`config.mk`:
```
export PLATFORM = asap7
export DESIGN_NAME = btn_debounce
export DESIGN_NICKNAME = d
export VERILOG_FILES = /design/src/rtl/btn_debounce.sv
export SDC_FILE = /design/constraint.sdc
export NUM_CORES = 1
export LEC_CHECK = 0
export BUFFER_PORTS_ARGS = -buffer_cell BUFx2_ASAP7_75t_R
export CAP_MARGIN = 25
export CORE_ASPECT_RATIO = 1.1
export CORE_MARGIN = 2.5
export CORE_UTILIZATION = 50
export CORNER = TC
export DETAILED_ROUTE_END_ITERATION = 8
export PLACE_DENSITY = 0.68
export SYNTH_ARGS = -nofsm -noshare
export SYNTH_HDL_FRONTEND = slang
export SYNTH_HIERARCHICAL = 1
export SYNTH_MINIMUM_KEEP_SIZE = 0
export SYNTH_SLANG_ARGS = --single-unit
```
`constraint.sdc`:
```
# times in ps, capacitances in fF
create_clock -name clk -period 550 [get_ports clk]
set_input_delay 110 -clock clk [delete_from_list [all_inputs] [get_ports clk]]
set_output_delay 110 -clock clk [all_outputs]
set_load 2 [all_outputs]
```
`src/rtl/btn_debounce.sv`:
```
// Multi-channel push-button conditioner: per-channel two-flop synchroniser,
// counter debouncer, registered press/release pulses and optional auto-repeat.

module btn_debounce_lane #(
  parameter int DEBOUNCE_CYCLES = 100000,
  parameter int REPEAT_EN       = 1,
  parameter int REPEAT_DELAY    = 50000000,
  parameter int REPEAT_RATE     = 10000000
) (
  input  logic clk,
  input  logic rst,
  input  logic btn,
  output logic level,
  output logic press,
  output logic lift
);
  localparam int DW   = $clog2(DEBOUNCE_CYCLES);
  localparam int RMAX = (REPEAT_DELAY > REPEAT_RATE) ? REPEAT_DELAY : REPEAT_RATE;
  localparam int RW   = (RMAX > 1) ? $clog2(RMAX) : 1;
  localparam logic [DW-1:0] DB_LAST   = DW'(DEBOUNCE_CYCLES - 1);
  localparam logic [RW-1:0] DLY_LAST  = RW'(REPEAT_DELAY - 1);
  localparam logic [RW-1:0] RATE_LAST = RW'(REPEAT_RATE - 1);

  logic          s1, s2;
  logic [DW-1:0] db_cnt;
  logic [RW-1:0] rp_cnt;
  logic          steady;
  logic          accept;
  logic          rp_hit;

  assign accept = (s2 != level) && (db_cnt == DB_LAST);
  assign rp_hit = steady ? (rp_cnt == RATE_LAST) : (rp_cnt == DLY_LAST);

  always_ff @(posedge clk) begin
    if (rst) begin
      s1     <= 1'b0;
      s2     <= 1'b0;
      db_cnt <= '0;
      level  <= 1'b0;
      press  <= 1'b0;
      lift   <= 1'b0;
      rp_cnt <= '0;
      steady <= 1'b0;
    end else begin
      s1    <= btn;
      s2    <= s1;
      press <= 1'b0;
      lift  <= 1'b0;

      // any single cycle of agreement restarts the count
      if (s2 == level)
        db_cnt <= '0;
      else if (db_cnt == DB_LAST) begin
        db_cnt <= '0;
        level  <= s2;
      end else
        db_cnt <= db_cnt + 1'b1;

      // accepted edges win over a repeat that would land on the same cycle
      if (accept && s2) begin
        press  <= 1'b1;
        rp_cnt <= '0;
        steady <= 1'b0;
      end else if (accept) begin
        lift   <= 1'b1;
        rp_cnt <= '0;
        steady <= 1'b0;
      end else if ((REPEAT_EN != 0) && level) begin
        if (rp_hit) begin
          press  <= 1'b1;
          rp_cnt <= '0;
          steady <= 1'b1;
        end else
          rp_cnt <= rp_cnt + 1'b1;
      end
    end
  end
endmodule

module btn_debounce #(
  parameter int N_BTN           = 5,
  parameter int DEBOUNCE_CYCLES = 100000,
  parameter int REPEAT_EN       = 1,
  parameter int REPEAT_DELAY    = 50000000,
  parameter int REPEAT_RATE     = 10000000
) (
  input  logic             clk,
  input  logic             rst,
  input  logic [N_BTN-1:0] btn,
  output logic [N_BTN-1:0] btn_level,
  output logic [N_BTN-1:0] btn_press,
  output logic [N_BTN-1:0] btn_release
);
  for (genvar i = 0; i < N_BTN; i++) begin : g_lane
    btn_debounce_lane #(
      .DEBOUNCE_CYCLES(DEBOUNCE_CYCLES),
      .REPEAT_EN      (REPEAT_EN),
      .REPEAT_DELAY   (REPEAT_DELAY),
      .REPEAT_RATE    (REPEAT_RATE)
    ) u_lane (
      .clk  (clk),
      .rst  (rst),
      .btn  (btn[i]),
      .level(btn_level[i]),
      .press(btn_press[i]),
      .lift (btn_release[i])
    );
  end
endmodule

```
==> results.json, run 1 <==
{
  "status": "finished clean",
  "r2r_start": "g_lane[4].u_lane/db_cnt[0]",
  "yosysWarnings": 37,
  "rsz0062_at_grt": "no",
  "reg2reg_setup_slack_ps": 180,
  "grt.total_usage_pct": 5.30,
  "clock_power_share_pct": 44.4,
  "synthCells": 1139,
  "syn_nets": 1146,
  "clock_sinks": 245,
  "port_buffers": 21,
  "critPathRequiredTime_ps": 633,
  "tightest_slew_ps": 128,
  "fin_crit_sh_pct": 67.3,
  "seq_power_share_pct": 54.2,
  "cp_max_fo": 6,
  "clock_latency_ps": 102,
  "synth_top_area_cell": "DFFHQNx1",
  "p_switching_mw": 0.192,
  "skew_ps": 9.96,
  "arrival_ps": 454,
  "syn_to_final_growth_pct": 6.73,
  "hp-class": "in2reg",
  "vdd_drop_max_v": 0.00203,
  "syn-cell-area_um2": 157,
  "core-area_um2": 309,
  "grt-ovfl-total": 0,
  "clockBufferDepth": 3,
  "initial_core_util_pct": 50.8,
  "layout_common_cells": "DFFHQNx1, AND3x1, NAND2x1",
  "ys_types": 26,
  "critPathMaxStageDelay_ps": 68,
  "die_w_um": 21.9,
  "cts_setup_buffers": 0,
  "cts_tree": "built",
  "cp-startpoint": "g_lane[4].u_lane/db_cnt[0]",
  "row_count": 68,
  "path_cells": "OR5x1, OR5x1, OR5x1, OR3x1, XOR2x2, AND2x4",
  "tns_ps": 0,
  "ctsHoldBuffers": 0,
  "path_common_cell": "OR5x1",
  "synth-seq-cells": 245,
  "ctsRootBufferMaster": "BUFx4",
  "final_core_util_pct": 54.2,
  "postRouteAntennaNets": 0,
  "die_h_um": 23.6,
  "wirelength_mm": 2.32,
  "wl_per_cell_um": 1.76,
  "reg2reg_depth": 6,
  "gp_congestion": 0.509,
  "fin_crit_ps": 370,
  "p_comb_share_pct": 1.4,
  "mostFrequentLayoutCell": "DFFHQNx1",
  "hpwl_mm": 1.60,
  "p_per_area_nw_per_um2": 5840,
  "slew_headroom_pct": 59.9,
  "worstSetupStartpointType": "register",
  "htreeDepth": 1,
  "grt_max_degree": 19,
  "grt_pass1_wl_mm": 3.95,
  "viasPerCell": 7.27,
  "internal_power_mw": 0.788,
  "synth_top_area_share_pct": 45.5,
  "antennaDiodeCount": 0,
  "seq_area_frac_synth_pct": 45.5,
  "critPathCapture": "g_lane[4].u_lane/db_cnt[16]",
  "post-route-drc-count": 0,
  "netlist_top_cells_area": "DFFHQNx1, AND3x1, NAND2x1",
  "finalNetCount": 1165,
  "rr_endpoint": "g_lane[4].u_lane/db_cnt[16]",
  "clk_pin_slew_ps": 16,
  "slew_viol_final": 0,
  "dr.pass1.iters": 3,
  "ctsResizeCount": 0,
  "dieArea_um2": 517,
  "critPathSlowestCell": "OR5x1",
  "io_pins": 22,
  "first_iter_violations": 231,
  "drive_above_1_share_pct": 22.5,
  "synth.avg_cell_area_um2": 0.138,
  "worst-setup-path-type": "reg2reg",
  "p_leak_nw": 153,
  "setup_violations": 0,
  "max-cap-violations": 0,
  "cts-buffers-inserted": 29,
  "swShare_pct": 19.6,
  "crit_path_end_kind": "register",
  "fmax_mhz": 2700,
  "detailroute.via_count": 9558,
  "nFillCells": 1603,
  "hold_viol_final": 0,
  "grt_pass1_vias": 9046
}
==> power groups by stage <==
stage                     clock, mW  sequential (mW)  combinational [mW]
after global routing          0.460            0.530              0.0144
final                         0.435            0.531              0.0136
after floorplan                   0            0.549              0.0110
after CTS                     0.442            0.531              0.0138
after detailed placement          0            0.549              0.0137
after global placement            0            0.549              0.0124
==> cells in the mapped netlist <==
| library cell | n |
|---|---|
| OR5x1 | 39 |
| AND3x1 | 165 |
| AND4x1 | 51 |
| INVx1 | 86 |
| OA211x2 | 13 |
| OA21x2 | 16 |
| AND2x2 | 40 |
| OR2x2 | 48 |
| XNOR2x2 | 20 |
| OAI21x1 | 64 |
| AND5x1 | 10 |
| DFFHQNx1 | 245 |
| AOI21x1 | 11 |
| AND3x2 | 4 |
| AO21x1 | 3 |
| NOR3x1 | 4 |
| XNOR2x1 | 4 |
| XOR2x2 | 43 |
| BUFx2 | 12 |
| OR4x1 | 35 |
| NOR2x1 | 24 |
| OA31x2 | 4 |
| OR3x1 | 83 |
| AND2x4 | 1 |
| BUFx3 | 25 |
| NAND2x1 | 89 |
==> cells by family (layout without fill, tap and decap cells) <==
kind of cell / count (synthesis) / count (layout) / synth area share [%]
AND/OR/NAND/NOR: 593 / 593 / 35.0
AO/OA/AOI/OAI: 111 / 111 / 8.30
flip-flops: 245 / 245 / 45.5
buffers and inverters: 123 / 162 / 4.34
XOR/XNOR: 67 / 67 / 6.88
==> cell type report <==
type                       count  area (um^2)  area share (%)
multi-input combinational    771         78.8            47.0
tap                          136         3.97            2.37
sequential                   245         71.4            42.6
inverter                      86         3.76            2.24
clock buffer                  51         7.55            4.51
timing repair buffer          25         2.11            1.26
==> stage by stage <==
step	hold WS [ps]	std cells	cell area, um^2	worst slack (ps)	total power, mW
floorplan	47.7	1139	157	195	0.559
global placement	49.1	1259	160	180	0.561
detailed placement	49.5	1263	160	179	0.562
CTS	25.0	1314	168	178	0.987
global route	17.8	1314	168	166	1.00
finish	28.8	1314	168	180	0.980
==> how the worst min path moves through the flow <==
stage                              startpoint             endpoint  slack (ps)  cells past startpoint
after floorplan           g_lane[0].u_lane/s1  g_lane[0].u_lane/s2          48                      1
after global placement    g_lane[0].u_lane/s1  g_lane[0].u_lane/s2          49                      1
after detailed placement  g_lane[2].u_lane/s1  g_lane[2].u_lane/s2          50                      1
after CTS                              btn[3]  g_lane[3].u_lane/s1          25                      2
after global routing                   btn[0]  g_lane[0].u_lane/s1          18                      2
final                                  btn[0]  g_lane[0].u_lane/s1          29                      2
==> per-layer routing <==
| metal | wire length, um | GRT usage (%) |
|---|---|---|
| M4 | 129 | 1.33 |
| M5 | 64 | 1.24 |
| M2 | 1010 | 12.5 |
| M6 | 0 | 0 |
| M3 | 1110 | 10.6 |
| M7 | 0 | 0 |
==> flip-flops by register name, indices dropped and copies added, names as in the netlist <==
name,flops
g_lane.u_lane/db_cnt,85
g_lane.u_lane/level,5
g_lane.u_lane/lift,5
g_lane.u_lane/press,5
g_lane.u_lane/rp_cnt,130
g_lane.u_lane/s1,5
g_lane.u_lane/s2,5
g_lane.u_lane/steady,5
==> critical path, delay by kind of cell (launching register included) <==
kind / cells / cell delay [ps]
simple gates: 5 / 252
flops: 1 / 66
xor+xnor: 1 / 36
Power figures use the tool's default switching activity.
==> run 2, diff against run 1 <==
==> constraint.sdc (replaced) <==
# times in ps, capacitances in fF
create_clock -name clk -period 370 [get_ports clk]
set_input_delay 74 -clock clk [delete_from_list [all_inputs] [get_ports clk]]
set_output_delay 74 -clock clk [all_outputs]
set_load 2 [all_outputs]
==> results.json, run 2 (synthesized netlist as in run 1, its figures left out) <==
{
  "p_leak_nw": 157,
  "core-area_um2": 309,
  "antennaDiodeCount": 0,
  "detailroute.via_count": 9749,
  "hold_viol_final": 0,
  "cts_tree": "built",
  "initial_core_util_pct": 50.8,
  "clockBufferDepth": 3,
  "path_common_cell": "OR5x1",
  "p_per_area_nw_per_um2": 8190,
  "status": "finished clean",
  "max-cap-violations": 0,
  "final_core_util_pct": 54.8,
  "die_w_um": 21.9,
  "syn_to_final_growth_pct": 7.89,
  "grt.total_usage_pct": 5.35,
  "post-route-drc-count": 0,
  "reg_top3": "g_lane.u_lane/rp_cnt (130), g_lane.u_lane/db_cnt (85)",
  "p_switching_mw": 0.279,
  "largest_register_ffs": 130,
  "clock_power_share_pct": 41.5,
  "p_comb_share_pct": 1.5,
  "layout_common_cells": "DFFHQNx1, AND3x1, NAND2x1",
  "top_usage_layer": "M2",
  "clk_pin_slew_ps": 16,
  "cp.buffers_inverters": 0,
  "seq_power_share_pct": 56.9,
  "dieArea_um2": 517,
  "rsz0062_at_grt": "no",
  "tightest_slew_ps": 123,
  "hp-class": "in2reg",
  "io_pins": 22,
  "grt-ovfl-total": 0,
  "hold_slack_ps": 10.8,
  "hpwl_mm": 1.63,
  "slew_headroom_pct": 61.5,
  "port_buffers": 21,
  "path_cells": "OR5x1, OR5x1, OR5x1, OR3x1, XOR2x2, AND2x4",
  "crit_cells": 6,
  "clock_latency_ps": 99,
  "min_to": "g_lane[3].u_lane/s1",
  "grt_use_m4_pct": 1.27,
  "grt_pass1_vias": 9133,
  "drive_above_1_share_pct": 24.5,
  "slew_viol_final": 0,
  "nFillCells": 1561,
  "reg2reg_setup_slack_ps": 31,
  "setup_violations": 0,
  "first_iter_violations": 227,
  "grt_pass1_wl_mm": 3.99,
  "fin_crit_ps": 339,
  "crit_family": "simple AND/OR/NAND/NOR gates",
  "dp_cells": 1292,
  "cts-buffers-inserted": 29,
  "internal_power_mw": 1.11,
  "place_area_um2": 163,
  "finalNetCount": 1199,
  "fmax_mhz": 2950,
  "row_count": 68,
  "mostFrequentLayoutCell": "DFFHQNx1",
  "crit_path_end_kind": "register",
  "dr.pass1.iters": 4,
  "worstSetupStartpointType": "register",
  "ctsRootBufferMaster": "BUFx4",
  "use_m3_pct": 10.7,
  "ctsHoldBuffers": 5,
  "final_area_um2": 169,
  "postRouteAntennaNets": 0,
  "fin_crit_sh_pct": 91.6,
  "gp_congestion": 0.521,
  "hp-start": "btn[3]",
  "rr_endpoint": "g_lane[4].u_lane/db_cnt[16]",
  "cp_max_fo": 5,
  "clock_sinks": 245,
  "skew_ps": 7.99,
  "fin_cells": 1346,
  "ctsResizeCount": 0,
  "wl_per_cell_um": 1.75,
  "tns_ps": 0,
  "r2r_start": "g_lane[4].u_lane/db_cnt[0]",
  "reg2reg_depth": 6,
  "regMostFlops": "g_lane.u_lane/rp_cnt",
  "grt_max_degree": 19,
  "cts_setup_buffers": 0,
  "grt_use_m2_pct": 12.8,
  "die_h_um": 23.6,
  "swShare_pct": 20.1,
  "viasPerCell": 7.24,
  "hold_depth": 3,
  "critPathMaxStageDelay_ps": 67,
  "vdd_drop_max_v": 0.00241,
  "critPathSlowestCell": "DFFHQNx1",
  "arrival_ps": 421,
  "worst-setup-path-type": "reg2reg",
  "wirelength_mm": 2.36,
  "htreeDepth": 1,
  "critPathRequiredTime_ps": 452
}
[run 2: cell count changes in the layout (fill, tap and decap cells not counted), sizes merged]
cell	before	now
BUF	76	107
INV	86	87
[run 2: area by class of cell]
class | instances | area [um^2] | area share (%)
well taps | 136 | 3.97 | 2.34
clock buffers | 48 | 6.46 | 3.81
repair buffers | 59 | 4.96 | 2.93
flip-flops and latches | 245 | 71.4 | 42.2
clock inverters | 1 | 0.0729 | 0.0430
multi-input cells | 771 | 78.8 | 46.5
inverters | 86 | 3.76 | 2.22
[run 2: how the worst max path moves through the flow]
stage / from / slack [ps] / to
after floorplan: g_lane[4].u_lane/db_cnt[0] / 15 / g_lane[4].u_lane/db_cnt[16]
after global placement: g_lane[4].u_lane/db_cnt[0] / 35 / g_lane[4].u_lane/db_cnt[16]
after detailed placement: g_lane[4].u_lane/db_cnt[0] / 33 / g_lane[4].u_lane/db_cnt[16]
after CTS: g_lane[4].u_lane/db_cnt[0] / 33 / g_lane[4].u_lane/db_cnt[16]
after global routing: g_lane[4].u_lane/db_cnt[0] / 23 / g_lane[4].u_lane/db_cnt[16]
final: g_lane[4].u_lane/db_cnt[0] / 31 / g_lane[4].u_lane/db_cnt[16]
[run 2: power by group through the flow]
stage,registers [mW],clock network (mW),logic (mW)
5_1_grt,0.788,0.614,0.0227
6_report,0.790,0.577,0.0214
4_1_cts,0.790,0.587,0.0217
3_3_place_gp,0.815,0,0.0208
3_5_place_dp,0.816,0,0.0207
2_1_floorplan,0.815,0,0.0162
[run 2: metal layers]
metal,routed length (um),vias up
M3,1130,263
M2,1040,5320
M5,54,0
M7,0,-
M6,0,0
M1,-,4113
M4,139,53
[run 2: worst register-to-register path, stage delays in order (launching register included)]
cell and delay, ps:
DFFHQNx1 67, OR5x1 49, OR5x1 52, OR5x1 62
OR3x1 39, XOR2x2 36, AND2x4 18
[run 2: metrics by stage]
| stage | total power [mW] | setup WS (ps) |
|---|---|---|
| 2_1_floorplan | 0.832 | 15.4 |
| 3_3_place_gp | 0.836 | 35.3 |
| 3_5_place_dp | 0.836 | 33.0 |
| 4_1_cts | 1.40 | 32.5 |
| 5_1_grt | 1.43 | 23.2 |
| 6_report | 1.39 | 31.3 |
==> run 3, diff against run 2 <==
--- a/config.mk
+++ b/config.mk
@@ -7,7 +7,6 @@
 export LEC_CHECK = 0
 export BUFFER_PORTS_ARGS = -buffer_cell BUFx2_ASAP7_75t_R
 export CAP_MARGIN = 25
-export CORE_ASPECT_RATIO = 1.1
 export CORE_MARGIN = 2.5
 export CORE_UTILIZATION = 50
 export CORNER = TC
@@ -18,3 +17,4 @@
 export SYNTH_HIERARCHICAL = 1
 export SYNTH_MINIMUM_KEEP_SIZE = 0
 export SYNTH_SLANG_ARGS = --single-unit
+export TNS_END_PERCENT = 5
==> results.json, run 3 (synthesized netlist as in run 1, its figures left out) <==
{
  "status": "finished clean",
  "vdd_drop_max_v": 0.00257,
  "slew_headroom_pct": 61.0,
  "hold_viol_final": 0,
  "grt_pass1_wl_mm": 3.94,
  "clock_sinks": 245,
  "critPathMaxStageDelay_ps": 65,
  "mostFrequentLayoutCell": "DFFHQNx1",
  "p_switching_mw": 0.292,
  "worst-setup-path-type": "reg2reg",
  "setup_violations": 0,
  "die_w_um": 22.7,
  "max-cap-violations": 0,
  "fmax_mhz": 2960,
  "critPathRequiredTime_ps": 459,
  "internal_power_mw": 1.14,
  "crit_path_end_kind": "register",
  "multi_input_area_um2": 78.8,
  "dr.pass1.iters": 4,
  "fin_crit_sh_pct": 91.2,
  "first_iter_violations": 207,
  "hold_slack_ps": 8.96,
  "cts_tree": "built",
  "clk_pin_slew_ps": 17,
  "final_core_util_pct": 55.7,
  "rsz0062_at_grt": "no",
  "tightest_slew_ps": 125,
  "p_per_area_nw_per_um2": 8410,
  "fin_crit_ps": 337,
  "fin_cells": 1343,
  "grt-ovfl-total": 0,
  "wirelength_mm": 2.33,
  "reg2reg_depth": 6,
  "critPathSlowestCell": "DFFHQNx1",
  "nFillCells": 1592,
  "cp_max_fo": 6,
  "grt.total_usage_pct": 5.35,
  "regMostFlops": "g_lane.u_lane/rp_cnt",
  "clock_latency_ps": 102,
  "regArea_um2": 71.4,
  "p_comb_share_pct": 1.5,
  "syn_to_final_growth_pct": 8.19,
  "die_h_um": 22.7,
  "port_buffers": 21,
  "finalNetCount": 1199,
  "post-route-drc-count": 0,
  "p_leak_nw": 158,
  "ctsRootBufferMaster": "BUFx4",
  "finalPower_mw": 1.43,
  "postRouteAntennaNets": 0,
  "io_pins": 22,
  "skew_ps": 8.91,
  "hpwl_mm": 1.62,
  "antennaDiodeCount": 0,
  "layout_common_cells": "DFFHQNx1, AND3x1, NAND2x1",
  "ctsHoldBuffers": 5,
  "fin_ws_ps": 32.7,
  "cts-buffers-inserted": 29,
  "wl_m4_um": 115,
  "grt_max_degree": 18,
  "detailroute.via_count": 9775,
  "hold_depth": 3,
  "slew_viol_final": 0,
  "cts_setup_buffers": 0,
  "dieArea_um2": 516,
  "swShare_pct": 20.4,
  "reg_top3": "g_lane.u_lane/rp_cnt (130), g_lane.u_lane/db_cnt (85)",
  "initial_core_util_pct": 51.5,
  "dp_slack_ps": 32.5,
  "reg2reg_setup_slack_ps": 33,
  "arrival_ps": 427,
  "clockBufferDepth": 3,
  "gp_congestion": 0.529,
  "worstSetupStartpointType": "register",
  "wl_m2_mm": 1.05,
  "final_area_um2": 170,
  "clock_power_share_pct": 43.2,
  "largest_register_ffs": 130,
  "row_count": 64,
  "hp-class": "in2reg",
  "tns_ps": 0,
  "wl_m3_mm": 1.11,
  "path_common_cell": "OR4x1",
  "seq_power_share_pct": 55.3,
  "grt_pass1_vias": 9197,
  "viasPerCell": 7.28,
  "drive_above_1_share_pct": 24.9,
  "core-area_um2": 305,
  "wl_per_cell_um": 1.73,
  "dp_cells": 1284,
  "htreeDepth": 1,
  "ctsResizeCount": 0,
  "path_cells": "OR5x1, OR4x1, OR4x1, OR3x1, XOR2x2, AND2x2",
  "place_area_um2": 162
}
-- run 3: changes by cell type in the layout (fill, tap and decap cells not counted) --
cell	change
BUFx4f	+7
BUFx2	-3
INVx5	+1
-- run 3: path summary, 6_finish.rpt --
check	startpoint	end
worst max register to register	g_lane[4].u_lane/rp_cnt[8]	g_lane[4].u_lane/rp_cnt[25]
worst min-delay path	btn[4]	g_lane[4].u_lane/s1
worst max-delay path	g_lane[4].u_lane/rp_cnt[8]	g_lane[4].u_lane/rp_cnt[25]
worst min register to register	g_lane[3].u_lane/s1	g_lane[3].u_lane/s2
-- run 3: final cells by class --
cell class              instances  area share (%)
clock buffers                  52            4.15
inverters                      86            2.21
repair buffers                 59            2.92
well taps                     128            2.20
clock inverters                 2           0.103
multi-input cells             771            46.4
flip-flops and latches        245            42.0
-- run 3: per-layer routing --
layer	GRT usage, %	share of wire, %	vias up
M1	-	-	4119
M2	12.7	45	5385
M3	10.8	48	223
M4	1.34	4.9	48
M5	1.02	2.2	0
M6	0	0	0
M7	0	0	-
-- run 3: worst max-delay path, delay by kind of cell, from the launching register on --
| kind | cells | cell delay (ps) |
|---|---|---|
| flops | 1 | 65 |
| xor+xnor | 1 | 35 |
| simple gates | 5 | 223 |
-- run 3: power groups by stage --
stage          clock network, mW  registers (mW)  logic [mW]
3_5_place_dp                   0           0.815      0.0209
5_1_grt                    0.654           0.788      0.0229
6_report                   0.618           0.790      0.0216
4_1_cts                    0.627           0.790      0.0218
2_1_floorplan                  0           0.815      0.0162
3_3_place_gp                   0           0.815      0.0209
